**src/rtl/timer_pkg.sv**
```systemverilog
// Shared types and constants for the interval timer block.
package timer_pkg;

  localparam int TIMER_W          = 8;
  localparam int PRESCALE_DEFAULT = 4;

  typedef enum logic [1:0] {
    IDLE  = 2'b00,
    RUN   = 2'b01,
    PAUSE = 2'b10
  } state_e;

endpackage

```
**src/rtl/up_counter.sv**
```systemverilog
// Existing 8-bit up counter datapath: synchronous clear via rst, counts when en.
module up_counter
  import timer_pkg::*;
#(
  parameter int W = TIMER_W
) (
  input  logic         clk,
  input  logic         rst,
  input  logic         en,
  output logic [W-1:0] count
);

  logic [W-1:0] count_q;
  logic [W-1:0] count_d;

  // Next count: hold or increment by one.
  always_comb begin
    count_d = count_q;
    if (en) count_d = count_q + 1'b1;
  end

  // Count register with synchronous clear.
  always_ff @(posedge clk) begin
    if (rst) count_q <= '0;
    else     count_q <= count_d;
  end

  assign count = count_q;

endmodule

```
**src/rtl/interval_timer_ctrl.sv**
```systemverilog
// Programmable interval timer: sequences an up_counter through IDLE/RUN/PAUSE,
// emitting a registered one-cycle done pulse at expiry (one-shot or periodic).
// Optional macro TIMER_PRESCALE_EN inserts a PRESCALE-cycle step divider.
module interval_timer_ctrl
  import timer_pkg::*;
#(
  parameter int PRESCALE = PRESCALE_DEFAULT
) (
  input  logic               clk,
  input  logic               rst,
  input  logic               start,
  input  logic               stop,
  input  logic               hold,
  input  logic               periodic,
  input  logic [TIMER_W-1:0] period,
  output logic [TIMER_W-1:0] count,
  output logic               busy,
  output logic               paused,
  output logic               done
);

  // Divider range is checked at elaboration in every build.
  if (PRESCALE < 2 || PRESCALE > 256) begin : g_bad_prescale
    $error("interval_timer_ctrl: PRESCALE must be in 2..256");
  end

  state_e             state_q, state_d;
  logic [TIMER_W-1:0] period_q, period_d;
  logic               periodic_q, periodic_d;
  logic               done_q, done_d;
  logic [TIMER_W-1:0] cnt;
  logic               active;
  logic               tick;
  logic               step;
  logic               terminal;
  logic               clear;

  assign active = (state_q != IDLE);

`ifdef TIMER_PRESCALE_EN
  localparam int                PS_W     = $clog2(PRESCALE);
  localparam logic [PS_W-1:0]   PRE_LAST = PS_W'(PRESCALE - 1);

  logic [PS_W-1:0] pre_q, pre_d;

  assign tick = (pre_q == PRE_LAST);

  // Prescaler advances only while running and not held; zero whenever idle.
  always_comb begin
    pre_d = pre_q;
    if (!active || state_d == IDLE) pre_d = '0;
    else if (!hold)                 pre_d = tick ? '0 : pre_q + 1'b1;
  end

  // Prescaler register.
  always_ff @(posedge clk) begin
    if (rst) pre_q <= '0;
    else     pre_q <= pre_d;
  end
`else
  assign tick = 1'b1;
`endif

  assign step     = active & ~hold & tick;
  assign terminal = step & (cnt == period_q);

  // Next-state, latches, counter clear and done; stop beats terminal beats hold.
  always_comb begin
    state_d    = state_q;
    period_d   = period_q;
    periodic_d = periodic_q;
    done_d     = 1'b0;
    clear      = 1'b0;
    case (state_q)
      IDLE: begin
        clear = 1'b1;
        if (start && !stop) begin
          state_d    = RUN;
          period_d   = period;
          periodic_d = periodic;
        end
      end
      RUN, PAUSE: begin
        if (stop) begin
          state_d = IDLE;
          clear   = 1'b1;
        end else if (terminal) begin
          clear   = 1'b1;
          done_d  = 1'b1;
          state_d = periodic_q ? RUN : IDLE;
        end else if (hold) begin
          state_d = PAUSE;
        end else begin
          state_d = RUN;
        end
      end
      default: begin
        state_d = IDLE;
        clear   = 1'b1;
      end
    endcase
  end

  // Control registers.
  always_ff @(posedge clk) begin
    if (rst) begin
      state_q    <= IDLE;
      period_q   <= '0;
      periodic_q <= 1'b0;
      done_q     <= 1'b0;
    end else begin
      state_q    <= state_d;
      period_q   <= period_d;
      periodic_q <= periodic_d;
      done_q     <= done_d;
    end
  end

  up_counter #(.W(TIMER_W)) u_cnt (
    .clk   (clk),
    .rst   (rst | clear),
    .en    (step),
    .count (cnt)
  );

  assign count  = cnt;
  assign busy   = active;
  assign paused = (state_q == PAUSE);
  assign done   = done_q;

endmodule

```
**config.mk**
```make
export PLATFORM = asap7
export DESIGN_NAME = interval_timer_ctrl
export DESIGN_NICKNAME = d
export VERILOG_FILES = /design/src/rtl/timer_pkg.sv /design/src/rtl/up_counter.sv /design/src/rtl/interval_timer_ctrl.sv
export SDC_FILE = /design/constraint.sdc
export NUM_CORES = 1
export LEC_CHECK = 0
export BUFFER_PORTS_ARGS = -buffer_cell BUFx2_ASAP7_75t_R
export CAP_MARGIN = 20
export CORE_AREA = 1 1 8.9 9.1
export CORNER = TC
export DETAILED_ROUTE_END_ITERATION = 6
export DIE_AREA = 0 0 9.9 10.1
export GPL_ROUTABILITY_DRIVEN = 0
export PLACE_DENSITY_LB_ADDON = 0.2
export SYNTH_ARGS = -nofsm -noshare
export SYNTH_HDL_FRONTEND = slang
export SYNTH_SLANG_ARGS = --single-unit
```
**constraint.sdc**
```tcl
# times in ps, capacitances in fF
create_clock -name clk -period 610 [get_ports clk]
set_input_delay 30.5 -clock clk [delete_from_list [all_inputs] [get_ports clk]]
set_output_delay 30.5 -clock clk [all_outputs]
set_load 5 [all_outputs]
```
==> results_dict.tcl, run 1 <==
set metrics [dict create \
    synth_nets 121 \
    worst-r2r-cell-count 4 \
    min_delay_path_depth 3 \
    num_io_pins 25 \
    finish.instance_area_sq_um 18.4 \
    diodes 0 \
    arrival_ps 315 \
    cts_hold_repair.buffers 1 \
    fp.dieW_um 9.90 \
    grt_pass1_wl_um 463 \
    initial_utilization 0.245 \
    fin_nets 147 \
    port-buffer-count 24 \
    irDropWorstVdd_mv 0.926 \
    final-max-slew-violation-count 0 \
    multiInputGateArea_sq_um 8.02 \
    cts_setup_buffers 0 \
    worst_hold_slack_across_all_endpoints_ps 2.70 \
    crit_path_top_delay_cell "OR3x1_ASAP7_75t_R" \
    detailed_place.area_sq_um 18.0 \
    dp_hpwl_um 223 \
    setup_viol_count_final 0 \
    synth.avg_cell_area_sq_um 0.140 \
    routed-via-count 1012 \
    cp.depth 4 \
    period_needed_ps 271 \
    clockRootBuffer "BUFx2_ASAP7_75t_R" \
    mappedNetlistArea_sq_um 15.0 \
    timing.setup.critical_path_class "register to register" \
    globalRoute.totalOverflow 0 \
    worst_skew_pair.late_latency_ps 48 \
    clock-sinks 20 \
    post_synth_num_cell_types 26 \
    ant_nets 0 \
    fp-row-count 29 \
    clock_tree.buffer_depth 2 \
    outcome "finished, final reports clean" \
    setup-tns-final_ps 0 \
    initialDrtViolationCount 18 \
    routed_wl_um 283 \
    finalHoldViolations 0 \
    worst-slew-pin-transition_ps 160 \
    critical_path.endpoint_type "register" \
    worst_slew_margin 0.501 \
    cts.htree.levels 1 \
    firstDrtPassIters 2 \
    grt_max_degree 21 \
    cts-resized-gates 0 \
    filler_cell_count 315 \
    yosys_most_used_dff "DFFHQNx1_ASAP7_75t_R" \
    worst_hold_path_type "primary input to register" \
    final_layout_size_suffix_gt1_frac 0.432 \
    numCtsBuffers 3 \
    max_cap_viol_count 0 \
    critPathLaunchType "register" \
    critPathMaxFanout 20 \
    vias_per_cell 5.33 \
    timing.critical_path.required_ps 654 \
    yosysWarningCount 1 \
    syn_inst 107 \
    rsz0062_at_grt "no" \
    first_global_vias 991 \
    crit_family "simple AND/OR/NAND/NOR gates" \
    total_routing_usage_gr 0.0368 \
    ys_ff_latch 20 \
    design.die.area_sq_um 100 \
    coreArea_sq_um 61.3 \
    p_leak_uw 0.0148 \
    synth.yosys.seq_area_share 0.389 \
    die_h_um 10.1 \
    critical_path.n_buffers_inverters 0 \
    power_density_nw_per_um2 3910 \
    maxClockFrequency_mhz 3690 \
    drc 0 \
    wire_per_inst_um 1.49 \
    final_common_cell "BUFx2_ASAP7_75t_R" \
    layout.cells.most_common_list "28 x BUFx2_ASAP7_75t_R, 20 x DFFHQNx1_ASAP7_75t_R, 16 x INVx1_ASAP7_75t_R" \
    fin_skew_ps 5.09 \
    tritoncts "built" \
    layout-area-overhead-vs-synth_pct 22.4 \
    clk_pin_slew_worst_paths_ps 39 \
    crit_path_cell_trace "NAND2x1 -> OR3x1 -> AND5x1 -> AOI221x1" \
    critical-path-max-stage-delay_ps 84 \
    asyncSetResetFlopFracSynth 0 \
    min_period_over_period 0.444 \
    post-route-util 0.299 \
    seq_cell_area_sq_um 5.83 \
    total_power_uw 71.7 \
]
## synth_stat cells, types with 2 or more instances
cell                  instances  area share
AND2x2_ASAP7_75t_R            2       0.012
NAND2x1_ASAP7_75t_R          11       0.064
INVx1_ASAP7_75t_R            16       0.047
AND5x1_ASAP7_75t_R            2       0.016
OR3x1_ASAP7_75t_R             4       0.023
AND4x1_ASAP7_75t_R            5       0.034
BUFx6f_ASAP7_75t_R            2       0.019
NOR2x1_ASAP7_75t_R            5       0.029
XNOR2x2_ASAP7_75t_R          12        0.13
AOI221x1_ASAP7_75t_R          2       0.027
OR4x1_ASAP7_75t_R             2       0.014
DFFHQNx1_ASAP7_75t_R         20        0.39
OAI21x1_ASAP7_75t_R           3       0.023
OA211x2_ASAP7_75t_R           9       0.070
## registers in the layout, summed over array words and instances, names as in the netlist
signal / flops
done: 1
period_q: 8
periodic_q: 1
state_q: 2
u_cnt.count: 8
## tightest hold or removal path, delay by kind of cell
family | cells | cell delay [ps]
buffers and inverters | 2 | 28
AND/OR/NAND/NOR | 1 | 11
## worst paths after layout
kind,endpoint,start,slack (ps)
worst max register to register,state_q[0],state_q[1],339
worst min register to register,u_cnt.count[7],u_cnt.count[7],74
worst min-delay path,state_q[1],hold,3
worst max-delay path,state_q[0],state_q[1],339
## cell type report
class,count,area share
Inverter,16,0.0381
Clock inverter,1,0.00397
Tap cell,58,0.0921
Timing Repair Buffer,25,0.0993
Clock buffer,3,0.0119
Multi-Input combinational cell,67,0.437
Sequential cell,20,0.318
## layer usage
layer  up-vias  wire [um]  track usage
M7           -          0            0
M6           0          0            0
M5           0         14       0.0207
M4          12         22       0.0122
M3          50        115       0.0603
M2         538        131       0.0890
M1         412          -            -
## stage by stage
step | setup WS [ps] | std cells
finish | 339 | 190
global route | 324 | 190
CTS | 338 | 190
detailed placement | 345 | 185
global placement | 350 | 185
floorplan | 379 | 107
## kinds of logic (layout without fill, tap and decap cells)
| family | Yosys count | count (layout) | share of synthesized area |
|---|---|---|---|
| AND/OR/NAND/NOR | 36 | 36 | 0.233 |
| buffers and inverters | 20 | 45 | 0.0768 |
| XOR/XNOR | 13 | 13 | 0.140 |
| AO/OA/AOI/OAI | 18 | 18 | 0.161 |
| flip-flops | 20 | 20 | 0.389 |
## power by group
group / switching, uW / leakage (uW) / total, uW / internal [uW]
Clock: 13.0 / 0.000281 / 18.8 / 5.80
Combinational: 4.94 / 0.0101 / 11.1 / 6.15
Sequential: 1.55 / 0.00443 / 41.8 / 40.3
Total: 19.5 / 0.0148 / 71.7 / 52.2
Note: power is estimated with default switching activity, not from simulation.
==> run 2: changes to the inputs <==
clock period = 230 ps   (was 610 ps; I/O delays follow)
==> run 2 against run 1 <==
Effect of this change:
- combinational power rose to 3.5 times the previous value
- sequential power rose to 2.6 times the previous value
- clock power rose to 2.9 times the previous value
- critical path type unchanged
- routed wire length up 12%
- register-to-register slack worse by 340 ps
- sequential share of layout area down 4.1 points
- global-route usage up 0.44 points
- critical path depth unchanged
- power rose to 2.8 times the previous value
- largest cell class unchanged
==> results_dict.tcl, run 2 (synthesis results as in run 1) <==
set metrics [dict create \
    critical_path.endpoint_type "register" \
    finalHoldViolations 0 \
    regToRegSetupSlack_ps 3 \
    total_routing_usage_gr 0.0412 \
    p_sw_frac 0.263 \
    globalRoute.totalOverflow 0 \
    worst_hold_path_type "primary input to register" \
    worst_r2r_endpoint "u_cnt.count[7]" \
    worst_hold_slack_across_all_endpoints_ps 1.33 \
    coreArea_sq_um 61.3 \
    critPathLaunchType "register" \
    min_delay_path_depth 4 \
    regToRegStartpoint "state_q[0]" \
    outcome "finished, final reports clean" \
    filler_cell_count 306 \
    final_common_cell "BUFx2_ASAP7_75t_R" \
    dpl.cell_count 198 \
    max_cap_viol_count 0 \
    share_comb_of_total_power 0.188 \
    worst_slew_margin 0.836 \
    total_power_uw 204 \
    finish.instance_area_sq_um 21.0 \
    diodes 0 \
    num_io_pins 25 \
    clockRootBuffer "BUFx2_ASAP7_75t_R" \
    routed_wl_um 316 \
    critPathMaxFanout 6 \
    setup_viol_count_final 0 \
    timing.setup.critical_path_class "register to register" \
    timing.critical_path.required_ps 266 \
    worstHoldEndpoint "state_q[1]" \
    dp_hpwl_um 256 \
    fin_nets 176 \
    seq_cell_area_sq_um 5.83 \
    arrival_ps 263 \
    die_h_um 10.1 \
    clk_pin_slew_worst_paths_ps 37 \
    worst-slew-pin-transition_ps 52.6 \
    fp-row-count 29 \
    worst_skew_pair.late_latency_ps 48 \
    min_period_over_period 0.987 \
    grt_max_degree 15 \
    p_seq_frac 0.543 \
    cts.htree.levels 1 \
    ant_nets 0 \
    routed-via-count 1100 \
    grt_pass1_wl_um 518 \
    firstDrtPassIters 2 \
    layout.cells.most_common_list "40 x BUFx2_ASAP7_75t_R, 20 x DFFHQNx1_ASAP7_75t_R, 16 x BUFx3_ASAP7_75t_R" \
    clock_power_share 0.269 \
    wire_per_inst_um 1.44 \
    total_switching_power_uw 53.6 \
    clock_tree.buffer_depth 2 \
    cell_internal_power_uw 150 \
    fp.dieW_um 9.90 \
    initial_utilization 0.245 \
    worst-r2r-cell-count 4 \
    multiInputGateArea_sq_um 8.22 \
    initialDrtViolationCount 9 \
    irDropWorstVdd_mv 1.93 \
    final-max-slew-violation-count 0 \
    port-buffer-count 24 \
    layout.cells.non_filler 219 \
    maxClockFrequency_mhz 4410 \
    fin_skew_ps 4.51 \
    detailed_place.area_sq_um 19.2 \
    tritoncts "built" \
    final_layout_size_suffix_gt1_frac 0.559 \
    period_needed_ps 227 \
    clock-sinks 20 \
    design.die.area_sq_um 100 \
    layout-area-overhead-vs-synth_pct 40.2 \
    worstHoldStart "hold" \
    p_leak_uw 0.0193 \
    drc 0 \
    power_density_nw_per_um2 9680 \
    vias_per_cell 5.02 \
    first_global_vias 1145 \
    numCtsBuffers 3 \
    rsz0062_at_grt "yes" \
]
==> run 2: per-stage QoR <==
step | utilization | TNS (ps) | worst slack, ps
after CTS | 0.335 | 0 | 0.859
after global routing | 0.343 | -0.734 | -0.734
final | 0.343 | 0 | 3.09
after floorplan | - | 0 | 3.67
after detailed placement | 0.314 | -0.455 | -0.455
after global placement | 0.314 | 0 | 2.37
==> run 2: layer usage <==
| metal | vias up | wire (um) | global-route usage |
|---|---|---|---|
| M1 | 469 | - | - |
| M2 | 583 | 142 | 0.0905 |
| M3 | 39 | 144 | 0.0804 |
| M4 | 9 | 18 | 0.0146 |
| M5 | 0 | 11 | 0.0155 |
| M6 | 0 | 0 | 0 |
| M7 | - | 0 | 0 |
==> run 2: how the worst max path moves through the flow <==
stage,startpoint,endpoint,cells after the start
after global routing,u_cnt.count[3],u_cnt.count[7],4
after floorplan,state_q[1],u_cnt.count[7],4
final,state_q[0],u_cnt.count[7],4
after CTS,u_cnt.count[0],u_cnt.count[7],4
after global placement,state_q[1],u_cnt.count[7],4
after detailed placement,state_q[1],u_cnt.count[7],4
==> run 2: layout make-up <==
cell class	instances	area share
sequential	20	0.277
tap	58	0.0804
timing repair buffer	54	0.202
inverter	16	0.0340
clock buffer	4	0.0159
multi-input combinational	67	0.391
==> run 2: power by group through the flow <==
stage | Clock (uW) | Sequential, uW | Combinational, uW
2_1_floorplan | 0 | 115 | 24.0
3_3_place_gp | 0 | 115 | 32.6
3_5_place_dp | 0 | 115 | 32.9
4_1_cts | 56.7 | 111 | 36.9
5_1_grt | 59.4 | 111 | 39.9
6_report | 54.9 | 110 | 38.3
==> run 2: what timing repair did <==
| item | in CTS | in global routing |
|---|---|---|
| setup buffers | 0 | 4 |
| cloned | 0 | 0 |
| endpoints found under the hold margin | 11 | 0 |
| resized for setup | 2 | 1 |
| pin swaps | 1 | 6 |
| setup endpoints to repair | 3 | 5 |
| hold buffers | 13 | 0 |
==> run 2: worst max-delay path, stage by stage, from the launching register on <==
cell	delay, ps
DFFHQNx1_ASAP7_75t_R	74
AO21x2_ASAP7_75t_R	42
OR5x1_ASAP7_75t_R	57
XNOR2x1_ASAP7_75t_R	30
NOR2x2_ASAP7_75t_R	11
==> run 3: changes to the inputs <==
SETUP_SLACK_MARGIN = 20.0   (was default)
clock period = 273 ps   (was 230 ps; I/O delays follow)
==> run 3 against run 2 <==
Effect of this change:
- maximum frequency fell by 5.2%
- global-route usage down 0.25 points
- combinational power down 25%
- register-to-register slack better by 30 ps
- die area unchanged
- routed wire length decreased by 9.8%
- sequential share of layout area grew 1.8 points
- critical endpoint unchanged
==> results_dict.tcl, run 3 (synthesis results as in run 1) <==
set metrics [dict create \
    fp.dieW_um 9.90 \
    fin_nets 164 \
    final_layout_size_suffix_gt1_frac 0.497 \
    numCtsBuffers 3 \
    setup-tns-final_ps 0 \
    layout.cells.most_common_list "42 x BUFx2_ASAP7_75t_R, 20 x DFFHQNx1_ASAP7_75t_R, 16 x INVx1_ASAP7_75t_R" \
    worst-slew-pin-transition_ps 61.2 \
    coreArea_sq_um 61.3 \
    tritoncts "built" \
    drc 0 \
    power_density_nw_per_um2 8480 \
    timing.critical_path.required_ps 312 \
    period_needed_ps 239 \
    first_global_vias 1070 \
    critical_path.endpoint_type "register" \
    grt_pass1_wl_um 487 \
    place_worst_setup_slack_ps 31.9 \
    dr_wl_m4_um 19 \
    wire_per_inst_um 1.38 \
    clock_tree.buffer_depth 2 \
    worst_hold_path_type "primary input to register" \
    min_period_over_period 0.877 \
    wl_m2_um 133 \
    setup_viol_count_final 0 \
    max_cap_viol_count 0 \
    timing.setup.critical_path_class "register to register" \
    num_io_pins 25 \
    finalHoldViolations 0 \
    globalRoute.totalOverflow 0 \
    ant_nets 0 \
    routed-via-count 1038 \
    total_routing_usage_gr 0.0387 \
    outcome "finished, final reports clean" \
    final-max-slew-violation-count 0 \
    total_length_of_routed_m3_wires_um 119 \
    post-route-util 0.322 \
    critPathMaxFanout 7 \
    routed_wl_um 285 \
    clockRootBuffer "BUFx2_ASAP7_75t_R" \
    total_power_uw 167 \
    clock-sinks 20 \
    p_leak_uw 0.0166 \
    regToRegSetupSlack_ps 34 \
    cts.htree.levels 1 \
    initialDrtViolationCount 17 \
    final_common_cell "BUFx2_ASAP7_75t_R" \
    fin_skew_ps 4.28 \
    arrival_ps 279 \
    cts-resized-gates 0 \
    fp-row-count 29 \
    diodes 0 \
    initial_utilization 0.245 \
    clk_pin_slew_worst_paths_ps 36 \
    grt_max_degree 16 \
    die_h_um 10.1 \
    postLayoutSetupSlackWorst_ps 33.5 \
    rsz0062_at_grt "no" \
    firstDrtPassIters 2 \
    vias_per_cell 5.01 \
    worst_hold_slack_across_all_endpoints_ps 8.88 \
    worst_slew_margin 0.809 \
    worst_skew_pair.late_latency_ps 47 \
    layout-area-overhead-vs-synth_pct 31.6 \
    dp_hpwl_um 231 \
    maxClockFrequency_mhz 4180 \
    critPathLaunchType "register" \
    port-buffer-count 24 \
    design.die.area_sq_um 100 \
    irDropWorstVdd_mv 1.66 \
]
==> run 3: cell types whose count changed in the layout (fill, tap and decap cells not counted) <==
cell / change
NAND3x1_ASAP7_75t_R: +1
NAND2x2_ASAP7_75t_R: -1
NAND2x1_ASAP7_75t_R: +1
BUFx3_ASAP7_75t_R: -14
AO21x1_ASAP7_75t_R: +1
NAND3x2_ASAP7_75t_R: -1
INVx2_ASAP7_75t_R: -1
INVx1_ASAP7_75t_R: +1
AO21x2_ASAP7_75t_R: -1
BUFx2_ASAP7_75t_R: +2
==> run 3: worst paths after layout <==
kind,depth (start not counted),from,end
max,4,u_cnt.count[0],u_cnt.count[7]
min,3,period[5],period_q[5]
max reg2reg,4,u_cnt.count[0],u_cnt.count[7]
min reg2reg,2,u_cnt.count[7],u_cnt.count[7]
==> run 3: repair_timing <==
item	4_1_cts	5_1_grt
hold buffers	15	0
endpoints found under the hold margin	12	0
setup buffers	0	0
==> run 3: per-layer routing <==
layer / part of all wire / vias up / global-route usage
M1: - / 446 / -
M2: 0.47 / 544 / 0.0926
M3: 0.42 / 36 / 0.0667
M4: 0.067 / 12 / 0.0126
M5: 0.046 / 0 / 0.0190
M6: 0 / 0 / 0
M7: 0 / - / 0
==> run 3: critical path, stage by stage, from the launching register on <==
cell and delay (ps):
DFFHQNx1_ASAP7_75t_R 79, OR4x1_ASAP7_75t_R 53, OR5x1_ASAP7_75t_R 58, XNOR2x1_ASAP7_75t_R 30
NOR2x2_ASAP7_75t_R 11
==> run 3: area by class of cell <==
type	instances	area, sq um
inverters	16	0.700
clock buffers	4	0.335
multi-input cells	67	8.02
fillers	317	41.6
repair buffers	42	3.16
flip-flops and latches	20	5.83
well taps	58	1.69
==> run 3: where the power goes <==
part	internal (uW)	leakage [uW]	switching, uW
Clock	18.0	0.000341	27.1
Sequential	90.1	0.00443	3.39
Combinational	16.5	0.0119	12.1
==> run 3: per-stage QoR <==
| step | area (sq um) | std cells |
|---|---|---|
| floorplan | 15.0 | 107 |
| global placement | 18.3 | 188 |
| detailed placement | 18.3 | 188 |
| CTS | 19.7 | 207 |
| global route | 19.7 | 207 |
| finish | 19.7 | 207 |
